==> config.mk <==
export PLATFORM = ihp-sg13g2
export DESIGN_NAME = systolic_pe_ws
export DESIGN_NICKNAME = d
export VERILOG_FILES = /design/src/rtl/systolic_pe_ws.sv
export SDC_FILE = /design/constraint.sdc
export NUM_CORES = 1
export LEC_CHECK = 0
export BUFFER_PORTS_ARGS = -buffer_cell sg13g2_buf_2
export CAP_MARGIN = 15
export CORE_ASPECT_RATIO = 0.75
export CORE_MARGIN = 20
export CORE_UTILIZATION = 60
export CTS_CLUSTER_DIAMETER = 120
export DETAILED_ROUTE_END_ITERATION = 8
export PLACE_DENSITY = 0.8
export SYNTH_ARGS = -nofsm -noshare
export SYNTH_HDL_FRONTEND = slang
export SYNTH_SLANG_ARGS = --single-unit
==> constraint.sdc <==
create_clock -name clk -period 8.83 [get_ports clk]
set_clock_uncertainty 0.15 [all_clocks]
set_input_delay 0 -clock clk [delete_from_list [all_inputs] [get_ports clk]]
set_output_delay 0 -clock clk [all_outputs]
set_load 0.02 [all_outputs]
==> src/rtl/systolic_pe_ws.sv <==
// Weight-stationary systolic MAC cell with shadow weight chain.
// Signed/unsigned operands, saturating or wrapping accumulation.
module systolic_pe_ws #(
    parameter int DATA_WIDTH = 8,
    parameter int ACC_WIDTH  = 20,
    parameter bit SIGNED     = 1'b1,
    parameter bit SATURATE   = 1'b1
) (
    input  logic                  clk,
    input  logic                  rstn,
    input  logic                  clear,
    input  logic                  acc_local,
    input  logic                  in_valid,
    input  logic [DATA_WIDTH-1:0] data_in,
    input  logic [ACC_WIDTH-1:0]  psum_in,
    input  logic                  w_load,
    input  logic [DATA_WIDTH-1:0] w_in,
    input  logic                  w_swap,
    output logic [DATA_WIDTH-1:0] data_out,
    output logic [ACC_WIDTH-1:0]  psum_out,
    output logic                  out_valid,
    output logic [DATA_WIDTH-1:0] w_out,
    output logic                  sat_flag
);
    localparam int PW = 2 * DATA_WIDTH;
    localparam int SW = ACC_WIDTH + 1;

    if (ACC_WIDTH < PW) begin : g_width_check
        $error("ACC_WIDTH must be at least 2*DATA_WIDTH");
    end

    logic [DATA_WIDTH-1:0] w_shadow_q;
    logic [DATA_WIDTH-1:0] w_active_q;
    logic [DATA_WIDTH-1:0] data_q;
    logic [ACC_WIDTH-1:0]  psum_q;
    logic [ACC_WIDTH-1:0]  psum_d;
    logic                  valid_q;
    logic                  sat_q;
    logic                  ovf;
    logic [PW-1:0]         dx;
    logic [PW-1:0]         wx;
    logic [PW-1:0]         prod;
    logic [ACC_WIDTH-1:0]  addend;
    logic [SW-1:0]         prod_x;
    logic [SW-1:0]         add_x;
    logic [SW-1:0]         sum;

    // Extend operands, multiply, add at one guard bit, then clamp or wrap
    always_comb begin
        dx     = {{DATA_WIDTH{SIGNED && data_in[DATA_WIDTH-1]}}, data_in};
        wx     = {{DATA_WIDTH{SIGNED && w_active_q[DATA_WIDTH-1]}}, w_active_q};
        prod   = dx * wx;
        prod_x = {{(SW-PW){SIGNED && prod[PW-1]}}, prod};
        addend = acc_local ? psum_q : psum_in;
        add_x  = {SIGNED && addend[ACC_WIDTH-1], addend};
        sum    = prod_x + add_x;
        if (SIGNED) begin
            ovf = sum[SW-1] ^ sum[SW-2];
        end else begin
            ovf = sum[SW-1];
        end
        psum_d = sum[ACC_WIDTH-1:0];
        if (ovf && SATURATE) begin
            if (!SIGNED) begin
                psum_d = {ACC_WIDTH{1'b1}};
            end else if (sum[SW-1]) begin
                psum_d = {1'b1, {(ACC_WIDTH-1){1'b0}}};
            end else begin
                psum_d = {1'b0, {(ACC_WIDTH-1){1'b1}}};
            end
        end
    end

    // Weight chain shift and shadow-to-active swap
    always_ff @(posedge clk or negedge rstn) begin
        if (!rstn) begin
            w_shadow_q <= '0;
            w_active_q <= '0;
        end else begin
            if (w_load) w_shadow_q <= w_in;
            if (w_swap) w_active_q <= w_shadow_q;
        end
    end

    // Beat pipeline register; clear drops the sum but not data_out
    always_ff @(posedge clk or negedge rstn) begin
        if (!rstn) begin
            data_q  <= '0;
            psum_q  <= '0;
            valid_q <= 1'b0;
            sat_q   <= 1'b0;
        end else begin
            if (in_valid) data_q <= data_in;
            if (clear) begin
                psum_q  <= '0;
                valid_q <= 1'b0;
                sat_q   <= 1'b0;
            end else begin
                valid_q <= in_valid;
                if (in_valid) begin
                    psum_q <= psum_d;
                    if (ovf) sat_q <= 1'b1;
                end
            end
        end
    end

    assign data_out  = data_q;
    assign psum_out  = psum_q;
    assign out_valid = valid_q;
    assign w_out     = w_shadow_q;
    assign sat_flag  = sat_q;
endmodule

==> ihp-sg13g2_excerpts/config.mk <==
# From ihp-sg13g2/config.mk (excerpt)
# The design's config.mk overrides what is set with ?=.
export DONT_USE_CELLS += \
sg13g2_lgcp_1 \
sg13g2_sighold \
sg13g2_slgcp_1 \
sg13g2_dfrbp_2
export IO_PLACER_V ?= Metal2
export IO_PLACER_H ?= Metal3
export CORE_MARGIN ?= 17.5
export PLACE_DENSITY ?= 0.65
export MIN_ROUTING_LAYER    ?= Metal2
export MAX_ROUTING_LAYER    ?= Metal5
==> ihp-sg13g2_excerpts/tech.lef <==
# From ihp-sg13g2/lef/sg13g2_tech.lef (excerpt)
LAYER Metal1
  TYPE ROUTING ;
  DIRECTION HORIZONTAL ;
  PITCH 0.42 ;
  WIDTH 0.16 ;
END Metal1
LAYER Metal2
  TYPE ROUTING ;
  DIRECTION VERTICAL ;
  PITCH 0.48 ;
  WIDTH 0.20 ;
END Metal2
LAYER Metal3
  TYPE ROUTING ;
  DIRECTION HORIZONTAL ;
  PITCH 0.42 ;
  WIDTH 0.20 ;
END Metal3
LAYER Metal4
  TYPE ROUTING ;
  DIRECTION VERTICAL ;
  PITCH 0.48 ;
  WIDTH 0.20 ;
END Metal4
LAYER Metal5
  TYPE ROUTING ;
  DIRECTION HORIZONTAL ;
  PITCH 0.42 ;
  WIDTH 0.20 ;
END Metal5
# From ihp-sg13g2/lef/sg13g2_stdcell.lef (excerpt)
SITE CoreSite
  CLASS CORE ;
  SIZE 0.48 BY 3.78 ;
END CoreSite
==> ihp-sg13g2_excerpts/setRC.tcl <==
# From ihp-sg13g2/setRC.tcl (excerpt)
# Resistance in kohm and capacitance in pF, per um of wire. Final timing uses extracted values instead.
set_layer_rc -layer Metal2 -resistance 2.53519E-03 -capacitance 1.69121E-04
set_layer_rc -layer Metal3 -resistance 1.54329E-03 -capacitance 1.82832E-04
set_layer_rc -layer Metal4 -resistance 6.31424E-04 -capacitance 1.66454E-04
set_layer_rc -layer Metal5 -resistance 6.84051E-04 -capacitance 8.57431E-05
set_wire_rc -signal -resistance 2.07259E-03 -capacitance 1.73072E-04
set_wire_rc -clock -resistance 2.48603E-03 -capacitance 1.44812E-04
==> ihp-sg13g2_excerpts/cells.lib <==
/* An excerpt, not the whole library; the values are those that the flow read. It holds, for a
   selection of cell families, the type with the most instances after synthesis of run 1. It also
   covers part of the worst setup path after synthesis of run 1. Some of that path's arcs have their
   delay table, with only the index points near the path's slews and loads. Where several tables fit
   an arc's edges, the slowest sets its delay; tables that set no delay on this path are left out.
   Further tables are examples, with their first few index points only. Other cells, attributes and
   tables are omitted. */
/* ihp-sg13g2/lib/sg13g2_stdcell_typ_1p20V_25C.lib */
library (sg13g2_stdcell_typ_1p20V_25C) {
  delay_model : table_lookup;
  capacitive_load_unit (1,pf);
  leakage_power_unit : "1pW";
  time_unit : "1ns";
  voltage_unit : "1V";
  nom_temperature : 25;
  nom_voltage : 1.2;
  operating_conditions (sg13g2_stdcell_typ_1p20V_25C) {
    process : 1;
    temperature : 25;
    voltage : 1.2;
  }
  power_lut_template (POWER_7x7ds1) {
    variable_1 : input_transition_time;
    variable_2 : total_output_net_capacitance;
  }
  lu_table_template (TIMING_DELAY_7x7ds1) {
    variable_1 : input_net_transition;
    variable_2 : total_output_net_capacitance;
  }
  cell (sg13g2_a221oi_1) {
    area : 14.5152;
    pin (Y) {
      direction : "output";
      function : "!((A1*A2)+(B1*B2)+C1)";
      timing () {
        related_pin : "B2";
        timing_sense : negative_unate;
        timing_type : combinational;
        when : "(A1 * !A2 * B1 * !C1)";
        cell_rise (TIMING_DELAY_7x7ds1) {
          index_1 ("0.0186, 0.0966");
          index_2 ("0.001, 0.0234");
          values ( \
            "0.107336, 0.3069", \
            "0.136267, 0.33759" \
          );
        }
      }
    }
    pin (A1) {
      direction : "input";
      capacitance : 0.00296655;
    }
    pin (A2) {
      direction : "input";
      capacitance : 0.00300247;
    }
    pin (B1) {
      direction : "input";
      capacitance : 0.00292453;
    }
    pin (B2) {
      direction : "input";
      capacitance : 0.00302059;
    }
    pin (C1) {
      direction : "input";
      capacitance : 0.0028559;
    }
  }
  cell (sg13g2_and3_1) {
    area : 12.7008;
    pin (X) {
      direction : "output";
      function : "(A*B*C)";
      timing () {
        related_pin : "A";
        timing_sense : positive_unate;
        timing_type : combinational;
        cell_rise (TIMING_DELAY_7x7ds1) {
          index_1 ("0.0966, 0.174, 0.3294");
          index_2 ("0.001, 0.0234, 0.039");
          values ( \
            "0.1217, 0.197818, 0.242069", \
            "0.144849, 0.222502, 0.266775", \
            "0.178454, 0.258423, 0.302779" \
          );
        }
      }
    }
    pin (A) {
      direction : "input";
      capacitance : 0.00253572;
    }
    pin (B) {
      direction : "input";
      capacitance : 0.00251441;
    }
    pin (C) {
      direction : "input";
      capacitance : 0.00252248;
    }
  }
  cell (sg13g2_buf_1) {
    area : 7.2576;
    pin (X) {
      direction : "output";
      function : "A";
      timing () {
        related_pin : "A";
        timing_sense : positive_unate;
        timing_type : combinational;
        cell_fall (TIMING_DELAY_7x7ds1) {
          index_1 ("0.0186, 0.0966");
          index_2 ("0.001, 0.0234");
          values ( \
            "0.0526983, 0.107891", \
            "0.0854813, 0.142136" \
          );
        }
      }
    }
    pin (A) {
      direction : "input";
      capacitance : 0.00226339;
    }
  }
  cell (sg13g2_nand2_1) {
    area : 7.2576;
    cell_leakage_power : 81.2456;
    pin (Y) {
      direction : "output";
      function : "!(A*B)";
    }
    pin (A) {
      direction : "input";
      capacitance : 0.00288593;
    }
    pin (B) {
      direction : "input";
      capacitance : 0.00297812;
    }
  }
  cell (sg13g2_nor3_1) {
    area : 9.072;
    pin (Y) {
      direction : "output";
      function : "!(A+B+C)";
      timing () {
        related_pin : "A";
        timing_sense : negative_unate;
        timing_type : combinational;
        cell_rise (TIMING_DELAY_7x7ds1) {
          index_1 ("0.0186, 0.0966, 0.174");
          index_2 ("0.001, 0.0234, 0.039");
          values ( \
            "0.0767666, 0.275602, 0.412142", \
            "0.10234, 0.302984, 0.439952", \
            "0.117871, 0.324683, 0.461865" \
          );
        }
      }
    }
    pin (A) {
      direction : "input";
      capacitance : 0.00301098;
    }
    pin (B) {
      direction : "input";
      capacitance : 0.00302226;
    }
    pin (C) {
      direction : "input";
      capacitance : 0.00289876;
    }
  }
  cell (sg13g2_o21ai_1) {
    area : 9.072;
    cell_leakage_power : 126.64;
    pin (Y) {
      direction : "output";
      function : "!((A1+A2)*B1)";
      timing () {
        related_pin : "A2";
        timing_sense : negative_unate;
        timing_type : combinational;
        cell_fall (TIMING_DELAY_7x7ds1) {
          index_1 ("0.0186, 0.0966, 0.174");
          index_2 ("0.001, 0.0234");
          values ( \
            "0.0393224, 0.133673", \
            "0.0625656, 0.168741", \
            "0.0752713, 0.197652" \
          );
        }
      }
      internal_power () {
        related_pin : "B1";
        rise_power (POWER_7x7ds1) {
          index_1 ("0.0186, 0.0966, 0.174");
          index_2 ("0.001, 0.0234, 0.039");
          values ( \
            "0.00172614, 0.00224959, 0.00224182", \
            "0.00156982, 0.00200902, 0.00204874", \
            "0.00172095, 0.00186158, 0.00200056" \
          );
        }
      }
    }
    pin (A1) {
      direction : "input";
      capacitance : 0.00337155;
    }
    pin (A2) {
      direction : "input";
      capacitance : 0.0033406;
    }
    pin (B1) {
      direction : "input";
      capacitance : 0.00320963;
    }
  }
  cell (sg13g2_xnor2_1) {
    area : 14.5152;
    cell_leakage_power : 194.767;
    pin (Y) {
      direction : "output";
      function : "!(A^B)";
      internal_power () {
        related_pin : "B";
        rise_power (POWER_7x7ds1) {
          index_1 ("0.0186, 0.0966, 0.174");
          index_2 ("0.001, 0.0234, 0.039");
          values ( \
            "0.00795466, 0.0079216, 0.00774113", \
            "0.00761747, 0.00777512, 0.00773681", \
            "0.00762305, 0.00778906, 0.00773407" \
          );
        }
      }
    }
    pin (A) {
      direction : "input";
      capacitance : 0.00562179;
    }
    pin (B) {
      direction : "input";
      capacitance : 0.00508831;
    }
  }
  cell (sg13g2_xor2_1) {
    area : 14.5152;
    pin (X) {
      direction : "output";
      function : "(A^B)";
      timing () {
        related_pin : "A";
        timing_sense : positive_unate;
        timing_type : combinational;
        when : "!B";
        cell_rise (TIMING_DELAY_7x7ds1) {
          index_1 ("0.0186, 0.0966");
          index_2 ("0.001, 0.0234");
          values ( \
            "0.0718354, 0.20564", \
            "0.108702, 0.241829" \
          );
        }
      }
    }
    pin (A) {
      direction : "input";
      capacitance : 0.00574527;
    }
    pin (B) {
      direction : "input";
      capacitance : 0.00513561;
    }
  }
}
# After elaboration in Yosys (flattened, before gate mapping)
# Index checks and enable logic that the tools add are counted.
[word_totals]
register_bits = 46
output_inout_bits = 38
elab_cells = 21
[op_classes]
addsub = 1
mul = 1
n_mux = 9
bitwise_logic = 1
n_reduce_logical = 3
[op_table]
columns = ["cell", "n"]
rows = [
  ["20-bit 2-to-1 mux", 5],
  ["16-bit by 20-bit adder with 21-bit output", 1],
  ["8-bit by 8-bit multiplier with 16-bit output", 1],
  ["1-bit 2-to-1 mux", 4],
  ["2-bit nonzero test", 2],
  ["2-bit AND reduction", 1],
  ["1-bit bitwise XOR", 1],
]

# Depth between registers and ports, before layout
# Gate-level depths: netlist of run 1.
[depth]
ltp_word = 6
ltp_mapped = 24

# Worst setup path before layout of run 1
# No wires, ideal clock.
[synth_path]
kind = "reg2reg"
start = "register w_active_q[0]"
end = "register sat_q (netlist: sat_flag)"
t_arrival_ns = 2.619
t_required_ns = 8.557
slack_ns = 5.938
path_stages_with_launch = 23
path_buffers = 7
synth_period_minus_slack_ns = 2.892
path_cell_list = "dfrbpq_1 > buf_4 > xor2_1 > and3_1 > o21ai_1 > buf_1 > and3_1 > buf_1 > or2_1 > or3_1 > buf_1 > a21o_1 > a21o_1 > and3_1 > buf_2 > nor3_1 > a21o_1 > buf_1 > nor3_1 > a221oi_1 > buf_2 > o21ai_1 > a21oi_1"
[synth_via]
elab_chain_cells = 5
[synth_lines]
columns = ["item", "line_no", "text"]
rows = [
  ["start: declaration", "33", "logic [DATA_WIDTH-1:0] w_active_q;"],
  ["start signal: assignment", "81", "if (w_swap) w_active_q <= w_shadow_q;"],
  ["8-bit by 8-bit multiplier with 16-bit output", "52", "prod = dx * wx;"],
  ["16-bit by 20-bit adder with 21-bit output", "56", "sum = prod_x + add_x;"],
  ["1-bit bitwise XOR", "58", "ovf = sum[SW-1] ^ sum[SW-2];"],
  ["2-bit nonzero test (no source line)", "-", ""],
  ["2-bit AND reduction (no source line)", "-", ""],
  ["end signal: assignment", "91", "sat_q <= 1'b0;"],
  ["end signal: assignment", "97", "sat_q <= 1'b0;"],
  ["end signal: assignment", "102", "if (ovf) sat_q <= 1'b1;"],
  ["end: declaration", "38", "logic sat_q;"],
]
# Every way passes these cells.
# A chain may end at the register's enable or synchronous reset.

# Final worst setup path of run 1
[layout_path]
start = "input data_in[2]"
end = "register sat_q (netlist: sat_flag)"
[layout_via]
elab_chain_cells = 5
[layout_lines]
columns = ["item", "line_no", "text"]
rows = [
  ["start: declaration", "14", "input logic [DATA_WIDTH-1:0] data_in,"],
  ["8-bit by 8-bit multiplier with 16-bit output", "52", ""],
  ["16-bit by 20-bit adder with 21-bit output", "56", ""],
  ["1-bit bitwise XOR", "58", ""],
  ["2-bit nonzero test (no source line)", "-", ""],
  ["2-bit AND reduction (no source line)", "-", ""],
]
# Every way passes these cells.

# The excerpt's cells in the synthesized netlist of run 1
[synth_cells_by_type]
columns = ["lib_cell", "n", "total_area_um2"]
rows = [
  ["nand2_1", 122, 885.4],
  ["xnor2_1", 119, 1727.3],
  ["o21ai_1", 116, 1052.4],
  ["buf_1", 58, 420.9],
  ["xor2_1", 42, 609.6],
  ["nor3_1", 37, 335.7],
  ["a221oi_1", 23, 333.8],
  ["and3_1", 12, 152.4],
  ["other types (25)", 579, 7706.1],
  ["all cells", 1108, 13223.7],
]

# Worst setup path after synthesis of run 1, arc by arc
# No wires, ideal clock.
[synth_path_start]
kind = "reg2reg"
launch_clock_arrival_ns = 0.0000
[synth_arcs]
columns = ["lib_cell", "pins", "edge_in_out", "in_slew_ns", "output_load_pF", "arc_delay_ns"]
rows = [
  ["dfrbpq_1", "CLK -> Q", "rise -> rise", 0.0000, 0.0039, 0.1557],
  ["buf_4", "A -> X", "rise -> rise", 0.0281, 0.0277, 0.0978],
  ["xor2_1", "A -> X", "rise -> rise", 0.0448, 0.0199, 0.1969],
  ["and3_1", "A -> X", "rise -> rise", 0.1908, 0.0035, 0.1573],
  ["o21ai_1", "A2 -> Y", "rise -> fall", 0.0389, 0.0022, 0.0508],
  ["buf_1", "A -> X", "fall -> fall", 0.0394, 0.0165, 0.1000],
  ["and3_1", "A -> X", "fall -> fall", 0.0600, 0.0022, 0.0820],
  ["buf_1", "A -> X", "fall -> fall", 0.0212, 0.0151, 0.0886],
  ["or2_1", "A -> X", "fall -> fall", 0.0556, 0.0057, 0.1203],
  ["or3_1", "A -> X", "fall -> fall", 0.0375, 0.0022, 0.1436],
  ["buf_1", "A -> X", "fall -> fall", 0.0321, 0.0116, 0.0847],
  ["a21o_1", "A2 -> X", "fall -> fall", 0.0457, 0.0056, 0.1248],
  ["a21o_1", "A1 -> X", "fall -> fall", 0.0356, 0.0113, 0.1279],
  ["and3_1", "B -> X", "fall -> fall", 0.0519, 0.0026, 0.0855],
  ["buf_2", "A -> X", "fall -> fall", 0.0239, 0.0173, 0.0854],
  ["nor3_1", "A -> Y", "fall -> rise", 0.0394, 0.0119, 0.1807],
  ["a21o_1", "A1 -> X", "rise -> rise", 0.1900, 0.0023, 0.1501],
  ["buf_1", "A -> X", "rise -> rise", 0.0304, 0.0149, 0.0956],
  ["nor3_1", "C -> Y", "rise -> fall", 0.0702, 0.0030, 0.0451],
  ["a221oi_1", "B2 -> Y", "fall -> rise", 0.0459, 0.0053, 0.1561],
  ["buf_2", "A -> X", "rise -> rise", 0.1366, 0.0306, 0.1526],
  ["o21ai_1", "A2 -> Y", "rise -> fall", 0.0753, 0.0030, 0.0654],
  ["a21oi_1", "A2 -> Y", "fall -> rise", 0.0603, 0.0014, 0.0725],
]
[synth_path_end]
t_arrival_ns = 2.6192
t_required_ns = 8.5569
slack_ns = 5.9378

==> results.cfg, run 1 <==
[grt]
globalRouteOverflowTotal = 0
first_global_vias = 7776
wire_length_of_the_first_global_routing_pass_um = 47400
grt_use_total_pct = 11.0
maximum_number_of_pins_on_one_net_before_global_route_repair = 9
antenna_violations_before_repair = 0

[place]
place.detailed.instances = 1163
detailedPlace.worstSlack_ns = 4.77
dp.final_hpwl_um = 23800
io_buffers = 80
global_placement_routability_congestion = 0.536

[clock_network]
cts_root_buffer = buf_8
clock-sinks = 46
postCtsSetupRepairBufs = 0
numCtsBuffers = 9
clock_latency_ns = 0.18
path_clk_slew_ns = 0.03
cts_hold_repair.buffers = 25
cts_resized = 0
cts_tree = done
clockBufferDepth = 2
h-tree-depth = 3

[final_layout]
syn2layout_area_growth_pct = 7.78
antenna_cells = 0
final_cell_count_no_fill = 1199
post_route_cells_drive_above_1_share_pct = 7.84
design.final.nets = 1242
final_core_utilization_pct = 66.9

[timing]
finalWorstSetupSlack_ns = 4.23
period_minus_slack_ns = 4.60
aggregate_negative_setup_slack_ns = 0
finish_stage_setup_viols = 0
tightest_slew_ns = 0.473
pins_over_their_fanout_limit = 0
clock.fmax_ghz = 0.218
finalHoldViolCount = 0
period_share_pct = 52.1
fin_hold_ws_ns = 0.0828
rsz0062_at_grt = no
slew_viol_final = 0
worst_slew_margin_rel_pct = 81.1

[floorplanning]
dieHeight_um = 169
die_w_um = 211
count_of_pins_on_the_block_boundary = 81
floorplan.initialDensity_pct = 62.0
num_tap_cells = 0
floorplan.die_area_um2 = 35600
placement_rows = 33
core_region_area_um2 = 21300

[setup_path]
regToRegSetupSlack_ns = 4.34
worst-path-buf-inv = 7
crit_family = buffers and inverters
cp-end-kind = register
slowest_stage_cell_on_the_critical_path = a221oi_1
cp-startpoint = data_in[2]
worstPathCellList = dlygate4sd3_1 -> buf_2 -> buf_1 -> buf_1 -> nand2_1 -> o21ai_1 -> xor2_1 -> mux2_1 -> a21o_1 -> a221oi_1 -> xor2_1 -> a22oi_1 -> nand4_1 -> nand4_1 -> a221oi_1 -> buf_1 -> buf_1 -> o21ai_1 -> a21oi_1 -> dlygate4sd3_1
crit_path_end = sat_flag
cp.required_ns = 8.74
critical_path.reg2reg.endpoint = sat_flag
crit_top_cell = buf_1
reg2regPathDepth = 20
cp-start-kind = primary input
critical_path_arrival_ns = 4.50
critical_path_depth = 20
worstSetupPathType = in2reg
cpPeakStageDelay_ns = 0.42
critPathMaxFanout = 8
rr_startpoint = w_active_q[3]

[drt]
detailroute.wirelength.metal4_um = 1490
drt-pass1-iter-count = 5
via_count = 8092
drc_errors = 0
wl_metal3_um = 13700
post_drt_wl_per_cell_um = 24.9
drt-initial-drc-count = 519
postRouteAntennaNets = 0
top_signal_layer_used = Metal5
avgViaCountPerCell = 6.75
routed_wirelength_um = 29900
wirelength_metal2_um = 14600

[yosys]
synthDistinctLibCells = 33
yosys_register_bits = 46
postSynthAreaPerCell_um2 = 11.9
mappedNetlistArea_um2 = 13200
syn-instance-count = 1108
synth.yosys.seq_area_share_pct = 17.0
dominantRegCellSynth = dfrbpq_1
warnings_from_yosys = 1
postSynthNetCount = 1151

[pwr]
cellPowerDensity_nw_per_um2 = 128
power_leakage_uw = 0.512
vdd_ir_drop_max_mv = 4.95

[hold_path]
hold_path.class = in2reg

[status]
outcome = complete, no violations

[flow_run]
max_cap_violations = 0
-- routing by layer --
layer	GRT usage [%]	vias up
Metal1	-	4050
Metal2	26.2	3709
Metal3	18.4	320
Metal4	0.213	13
Metal5	0	-
-- power breakdown --
| part | switching (µW) | internal (µW) |
|---|---|---|
| Combinational | 806 | 521 |
| Clock | 59.4 | 75.8 |
| Sequential | 22.5 | 343 |
-- cell usage after synthesis (37+ instances only) --
master / number / area (µm²)
a21oi_1: 83 / 753
a22oi_1: 39 / 423
buf_1: 58 / 421
dfrbpq_1: 46 / 2250
mux2_1: 45 / 816
nand2_1: 122 / 885
nand3_1: 41 / 372
nor2_1: 75 / 544
nor3_1: 37 / 336
o21ai_1: 116 / 1050
xnor2_1: 119 / 1730
xor2_1: 42 / 610
-- metrics by stage --
| stage | cell area [µm²] | total power [µW] |
|---|---|---|
| after global placement | 13600 | 1630 |
| after global routing | 14300 | 1960 |
| after detailed placement | 13600 | 1650 |
| final | 14300 | 1830 |
| after floorplan | 13200 | 1400 |
| after CTS | 14300 | 1800 |
-- worst reg2reg max path, delay by kind of cell, from the launching register on --
family                    cells  stage delay, ns
xor gates and xnor gates      5            1.11
and+or+nand+nor               6            1.03
buffers and inverters         5            1.22
DFF                           1            0.18
AOI/OAI and AO/OA             4            0.68
-- area by class of cell --
class                           count  area, µm²
Multi-Input combinational cell    937       9980
Fill cell                        1148       7060
Sequential cell                    46       2250
Timing Repair Buffer              173       1630
Clock buffer                        9        212
Inverter                           32        174
Clock inverter                      2       10.9
-- flip-flops by register name (all words and copies together), names as in the netlist --
| signal | count |
|---|---|
| psum_out | 20 |
| data_out | 8 |
| w_active_q | 8 |
| w_out | 8 |
| out_valid | 1 |
| sat_flag | 1 |
-- worst min path at each step --
stage               start  slack (ns)          end  cells past startpoint
5_1_grt        data_in[7]        0.09  data_out[7]                      3
3_3_place_gp        clear      -0.005     sat_flag                      2
6_report       data_in[0]        0.08  data_out[0]                      3
2_1_floorplan       clear        -0.1     sat_flag                      1
4_1_cts        data_in[0]        0.07  data_out[0]                      3
3_5_place_dp        clear       0.009     sat_flag                      2
-- cell usage in the layout, fill, tap and decap left out, drive strengths merged, types with 23 or more instances in the layout --
| cell | Yosys | routed |
|---|---|---|
| buf | 93 | 157 |
| nand2 | 123 | 123 |
| xnor2 | 119 | 119 |
| o21ai | 116 | 116 |
| a21oi | 85 | 85 |
| nor2 | 75 | 75 |
| dfrbpq | 46 | 46 |
| mux2 | 45 | 45 |
| xor2 | 42 | 42 |
| nand3 | 41 | 41 |
| a22oi | 39 | 39 |
| nor3 | 38 | 38 |
| a21o | 35 | 35 |
| inv | 32 | 34 |
| and2 | 33 | 33 |
| nand2b | 28 | 28 |
| dlygate4sd3 | 0 | 25 |
| a221oi | 23 | 23 |
-- kinds of logic after synthesis --
group / after synthesis / synth area share, %
AND/OR/NAND/NOR: 433 / 28.6
AO/OA/AOI/OAI: 298 / 23.0
XOR/XNOR: 161 / 17.7
buffers and inverters: 125 / 7.53
flip-flops: 46 / 17.0
multiplexers: 45 / 6.17
Note: power is estimated with default switching activity, not from simulation.
==> run 2: changes to the inputs <==
ABC_AREA = 1   (was unset)
PLACE_DENSITY = 0.81   (was 0.8)
clock period = 4.5 ns   (was 8.83 ns; I/O delays follow)
==> results.cfg, run 2 <==
[final_layout]
mostFrequentLayoutCell = nand2_1
largest_reg_flops = 20
layout_common_cells = nand2_1, inv_1, nor2_1, xnor2_1, buf_2
finished_layout_cell_area_um2 = 12700
syn2layout_area_growth_pct = 8.24
antenna_cells = 0
final_core_utilization_pct = 67.2
design.final.nets = 1164
post_route_cells_drive_above_1_share_pct = 15.1
final_cell_count_no_fill = 1121

[setup_path]
rr_startpoint = w_active_q[0]
critical_path.reg2reg.endpoint = psum_out[12]
slowest_stage_cell_on_the_critical_path = dlygate4sd3_1
critical_path_arrival_ns = 3.68
regToRegSetupSlack_ns = 0.82
cpPeakStageDelay_ns = 0.36
crit_family = simple AND/OR/NAND/NOR gates
crit_path_end = psum_out[12]
cp-startpoint = data_in[3]
worst-path-buf-inv = 4
cp-end-kind = register
cp-start-kind = primary input
critical_path_depth = 35
critPathMaxFanout = 7
worstSetupPathType = in2reg
cp.required_ns = 4.41
reg2regPathDepth = 27

[drt]
wirelength_metal2_um = 10100
post_drt_wl_per_cell_um = 19.9
via_count = 6161
drt-pass1-iter-count = 4
detailroute.wirelength.metal4_um = 415
wl_metal3_um = 11700
top_signal_layer_used = Metal4
avgViaCountPerCell = 5.50
drc_errors = 0
routed_wirelength_um = 22300
postRouteAntennaNets = 0
drt-initial-drc-count = 224

[grt]
maximum_number_of_pins_on_one_net_before_global_route_repair = 9
globalRouteOverflowTotal = 0
antenna_violations_before_repair = 0
first_global_vias = 6365
wire_length_of_the_first_global_routing_pass_um = 35700
grt_use_total_pct = 9.19

[clock_network]
path_clk_slew_ns = 0.03
clockBufferDepth = 2
clock-sinks = 46
numCtsBuffers = 9
clock_latency_ns = 0.18
cts_root_buffer = buf_8
cts_tree = done
postCtsSetupRepairBufs = 0
h-tree-depth = 3

[timing]
worst_slew_margin_rel_pct = 86.6
clock.fmax_ghz = 0.265
slew_viol_final = 0
tightest_slew_ns = 0.336
finish_stage_setup_viols = 0
pins_over_their_fanout_limit = 0
aggregate_negative_setup_slack_ns = 0
period_minus_slack_ns = 3.77
finalHoldViolCount = 0
finalWorstSetupSlack_ns = 0.731
period_share_pct = 83.8
rsz0062_at_grt = no

[yosys]
synth.top_cells.by_count = nand2_1, inv_1, nor2_1, xnor2_1, a21oi_1
yosys_register_bits = 46
postSynthNetCount = 1050
synth.most_common_cell = nand2_1
synthDistinctLibCells = 33
synth_area_leaders = dfrbpq_1, xnor2_1, nand2_1
synth.top_cell.area_share_pct = 19.3
synth_top_area_cell = dfrbpq_1
postSynthAreaPerCell_um2 = 11.6
mappedNetlistArea_um2 = 11700
warnings_from_yosys = 1
syn-instance-count = 1007
dominantRegCellSynth = dfrbpq_1
synth.yosys.seq_area_share_pct = 19.3

[floorplanning]
placement_rows = 31
floorplan.initialDensity_pct = 62.0
die_w_um = 201
dieHeight_um = 161
core_region_area_um2 = 18800
floorplan.die_area_um2 = 32400
num_tap_cells = 0
count_of_pins_on_the_block_boundary = 81

[pwr]
switching_share_pct = 46.1
cellPowerDensity_nw_per_um2 = 309
p_int_uw = 2110
power.combinational.fraction_pct = 74.7
vdd_ir_drop_max_mv = 10.2
power_leakage_uw = 0.461
switchingPower_uw = 1800
pwr-share-clk_pct = 6.5
p_seq_share_pct = 18.8

[flow_run]
max_cap_violations = 0

[place]
global_placement_routability_congestion = 0.520
io_buffers = 80
detailedPlace.worstSlack_ns = 0.864
dpl-instance-area_um2 = 12000
dp.final_hpwl_um = 18400
place.detailed.instances = 1083

[status]
outcome = complete, no violations

[hold_path]
hold_path.class = in2reg
[run 2: cell count changes in the layout (fill, tap and decap cells not counted), moves of 27 or more]
cell	before	now
a22oi_1	39	3
buf_1	68	32
inv_1	34	114
mux2_1	45	18
nand2_1	122	190
nand2_2	1	43
nor2_1	75	105
nor3_1	37	8
o21ai_1	116	26
[run 2: cell families (layout without fill, tap and decap cells)]
kind of cell    after synthesis  in the layout  synth area share, %
compound gates              119            119                 9.93
xor+xnor                    169            169                 21.0
buf+inv                     155            269                 11.3
flops                        46             46                 19.3
mux                          18             18                 2.79
simple gates                500            500                 35.7
[run 2: worst min-delay path by stage]
stage / from / end / slack, ns / depth (start not counted)
2_1_floorplan: clear / out_valid / -0.07 / 1
3_5_place_dp: clear / out_valid / 0.03 / 2
3_3_place_gp: clear / out_valid / 0.03 / 2
6_report: data_in[7] / data_out[7] / 0.05 / 3
4_1_cts: data_in[7] / data_out[7] / 0.01 / 3
5_1_grt: data_in[7] / data_out[7] / 0.06 / 3
[run 2: worst min-delay path, cell delays in order]
cell     delay (ns)
buf_2          0.09
inv_1          0.14
a21oi_1        0.11
[run 2: power by group through the flow]
stage	Combinational (µW)	Clock (µW)	Sequential, µW
after global routing	3240	275	741
after global placement	2820	0	737
after detailed placement	2880	0	738
final	2930	254	735
after floorplan	2480	0	771
after CTS	2900	260	734
[run 2: final cells by class]
class / instances / area (µm²)
clock buffer: 9 / 212
multi-input combinational: 806 / 8110
clock inverter: 2 / 10.9
inverter: 119 / 664
timing repair buffer: 139 / 1400
fill: 992 / 6190
sequential: 46 / 2250
[run 2: per-stage QoR]
step / hold slack [ns] / power (µW)
5_1_grt: 0.0588 / 4260
3_3_place_gp: 0.0314 / 3560
3_5_place_dp: 0.0323 / 3620
4_1_cts: 0.0111 / 3900
6_report: 0.0462 / 3920
2_1_floorplan: -0.0696 / 3250
[run 2: repair_timing]
item                                   in CTS  in global routing
resized for setup                           0                  0
hold buffers                               27                  0
endpoints found under the hold margin      34                  0
[run 2: per-layer routing]
layer	global-route usage, %	vias up
Metal1	-	3376
Metal3	17.8	82
Metal5	0	-
Metal2	18.8	2703
Metal4	0.0951	0
==> run 3: changes to the inputs <==
clock period = 3.5 ns   (was 4.5 ns; I/O delays follow)
==> results.cfg, run 3 (synthesized netlist as in run 2, its figures left out) <==
[drt]
wl_metal3_um = 11900
detailroute.wirelength.metal4_um = 871
top_signal_layer_used = Metal5
post_drt_wl_per_cell_um = 20.4
via_count = 6490
wirelength_metal2_um = 11400
avgViaCountPerCell = 5.46
drt-initial-drc-count = 316
drt-pass1-iter-count = 5
drc_errors = 0
postRouteAntennaNets = 0
routed_wirelength_um = 24200

[setup_path]
rr_startpoint = w_active_q[3]
critPathMaxFanout = 7
regToRegSetupSlack_ns = 0.15
crit_family = simple AND/OR/NAND/NOR gates
crit_top_cell = nand2_2
cp.required_ns = 3.41
slowest_stage_cell_on_the_critical_path = dlygate4sd3_1
critical_path.reg2reg.endpoint = psum_out[11]
reg2regPathDepth = 33
cp-start-kind = primary input
critical_path_arrival_ns = 3.28
worst-path-buf-inv = 4
cp-end-kind = register
cpPeakStageDelay_ns = 0.37
worstSetupPathType = in2reg

[final_layout]
syn2layout_area_growth_pct = 15.2
layout_common_cells = nand2_1, inv_1, xnor2_1
largest_reg_flops = 20
antenna_cells = 0
post_route_cells_drive_above_1_share_pct = 19.6
final_core_utilization_pct = 71.4
design.final.nets = 1231
mostFrequentLayoutCell = nand2_1

[floorplanning]
placement_rows = 31
floorplan.die_area_um2 = 32400
num_tap_cells = 0
count_of_pins_on_the_block_boundary = 81
dieHeight_um = 161
core_region_area_um2 = 18800
floorplan.initialDensity_pct = 62.0
die_w_um = 201

[clock_network]
numCtsBuffers = 9
clockBufferDepth = 2
h-tree-depth = 3
cts_root_buffer = buf_8
clock_latency_ns = 0.18
clock-sinks = 46
path_clk_slew_ns = 0.03
cts_tree = done

[timing]
period_minus_slack_ns = 3.37
finalWorstSetupSlack_ns = 0.133
finish_stage_setup_viols = 0
period_share_pct = 96.2
aggregate_negative_setup_slack_ns = 0
tightest_slew_ns = 0.355
clock.fmax_ghz = 0.297
finalHoldViolCount = 0
worst_slew_margin_rel_pct = 85.9
rsz0062_at_grt = yes
pins_over_their_fanout_limit = 0
slew_viol_final = 0

[hold_path]
hold_path_depth = 3
min_to = data_out[7]
hold_path.class = in2reg
min_from = data_in[7]

[place]
global_placement_routability_congestion = 0.520
dp.final_hpwl_um = 18900
io_buffers = 80
detailedPlace.worstSlack_ns = -0.0386

[grt]
globalRouteOverflowTotal = 0
antenna_violations_before_repair = 0
first_global_vias = 6387
wire_length_of_the_first_global_routing_pass_um = 36200
maximum_number_of_pins_on_one_net_before_global_route_repair = 9
grt_use_total_pct = 9.41

[pwr]
cellPowerDensity_nw_per_um2 = 409
power_leakage_uw = 0.420
vdd_ir_drop_max_mv = 12.1
report.power.total_uw = 5500

[status]
outcome = complete, no violations

[flow_run]
max_cap_violations = 0
[run 3: cell types whose count changed in the layout (fill, tap and decap cells not counted), sizes merged]
cell         change
buf             +68
dlygate4sd3      -4
dlygate4sd2      +3
[run 3: metal layers]
| metal | global-route usage, % | up-vias |
|---|---|---|
| Metal2 | 19.8 | 2809 |
| Metal4 | 0 | 2 |
| Metal5 | 0 | - |
| Metal1 | - | 3508 |
| Metal3 | 17.9 | 171 |
[run 3: area by class of cell]
class | count | area [µm²]
flip-flops and latches | 46 | 2270
fillers | 971 | 5380
clock buffers | 9 | 212
clock inverters | 2 | 10.9
inverters | 119 | 668
multi-input cells | 806 | 8260
repair buffers | 206 | 2050
[run 3: how the worst max path moves through the flow]
stage | endpoint | startpoint | cells after the start
4_1_cts | psum_out[10] | data_in[3] | 32
2_1_floorplan | psum_out[15] | w_active_q[0] | 34
3_5_place_dp | psum_out[3] | w_active_q[0] | 33
6_report | psum_out[11] | data_in[6] | 34
3_3_place_gp | psum_out[3] | w_active_q[0] | 34
5_1_grt | psum_out[17] | data_in[0] | 37
[run 3: repair_timing]
item                       in CTS  in global routing
gates resized for setup         0                 75
cloned                          0                  0
pin swaps                       1                 62
setup endpoints to repair      13                 20
hold buffers                   26                  0
setup buffers                   4                 54
hold endpoints to repair       32                  0
[run 3: tightest hold or removal path, cell delays in order]
cell     delay [ns]
buf_2          0.09
inv_1          0.15
a21oi_1        0.10
[run 3: metrics by stage]
stage,hold WS [ns],cell area [µm²],std cells
global route,0.0550,13500,1188
CTS,0.0126,12800,1134
finish,0.0551,13500,1188
floorplan,-0.0696,11700,1007
global placement,0.0378,12100,1093
detailed placement,0.0410,12100,1093
[run 3: where the power goes]
part | internal, µW | switching [µW]
clock network | 191 | 137
logic | 1850 | 2360
registers | 902 | 50.6
total | 2950 | 2550
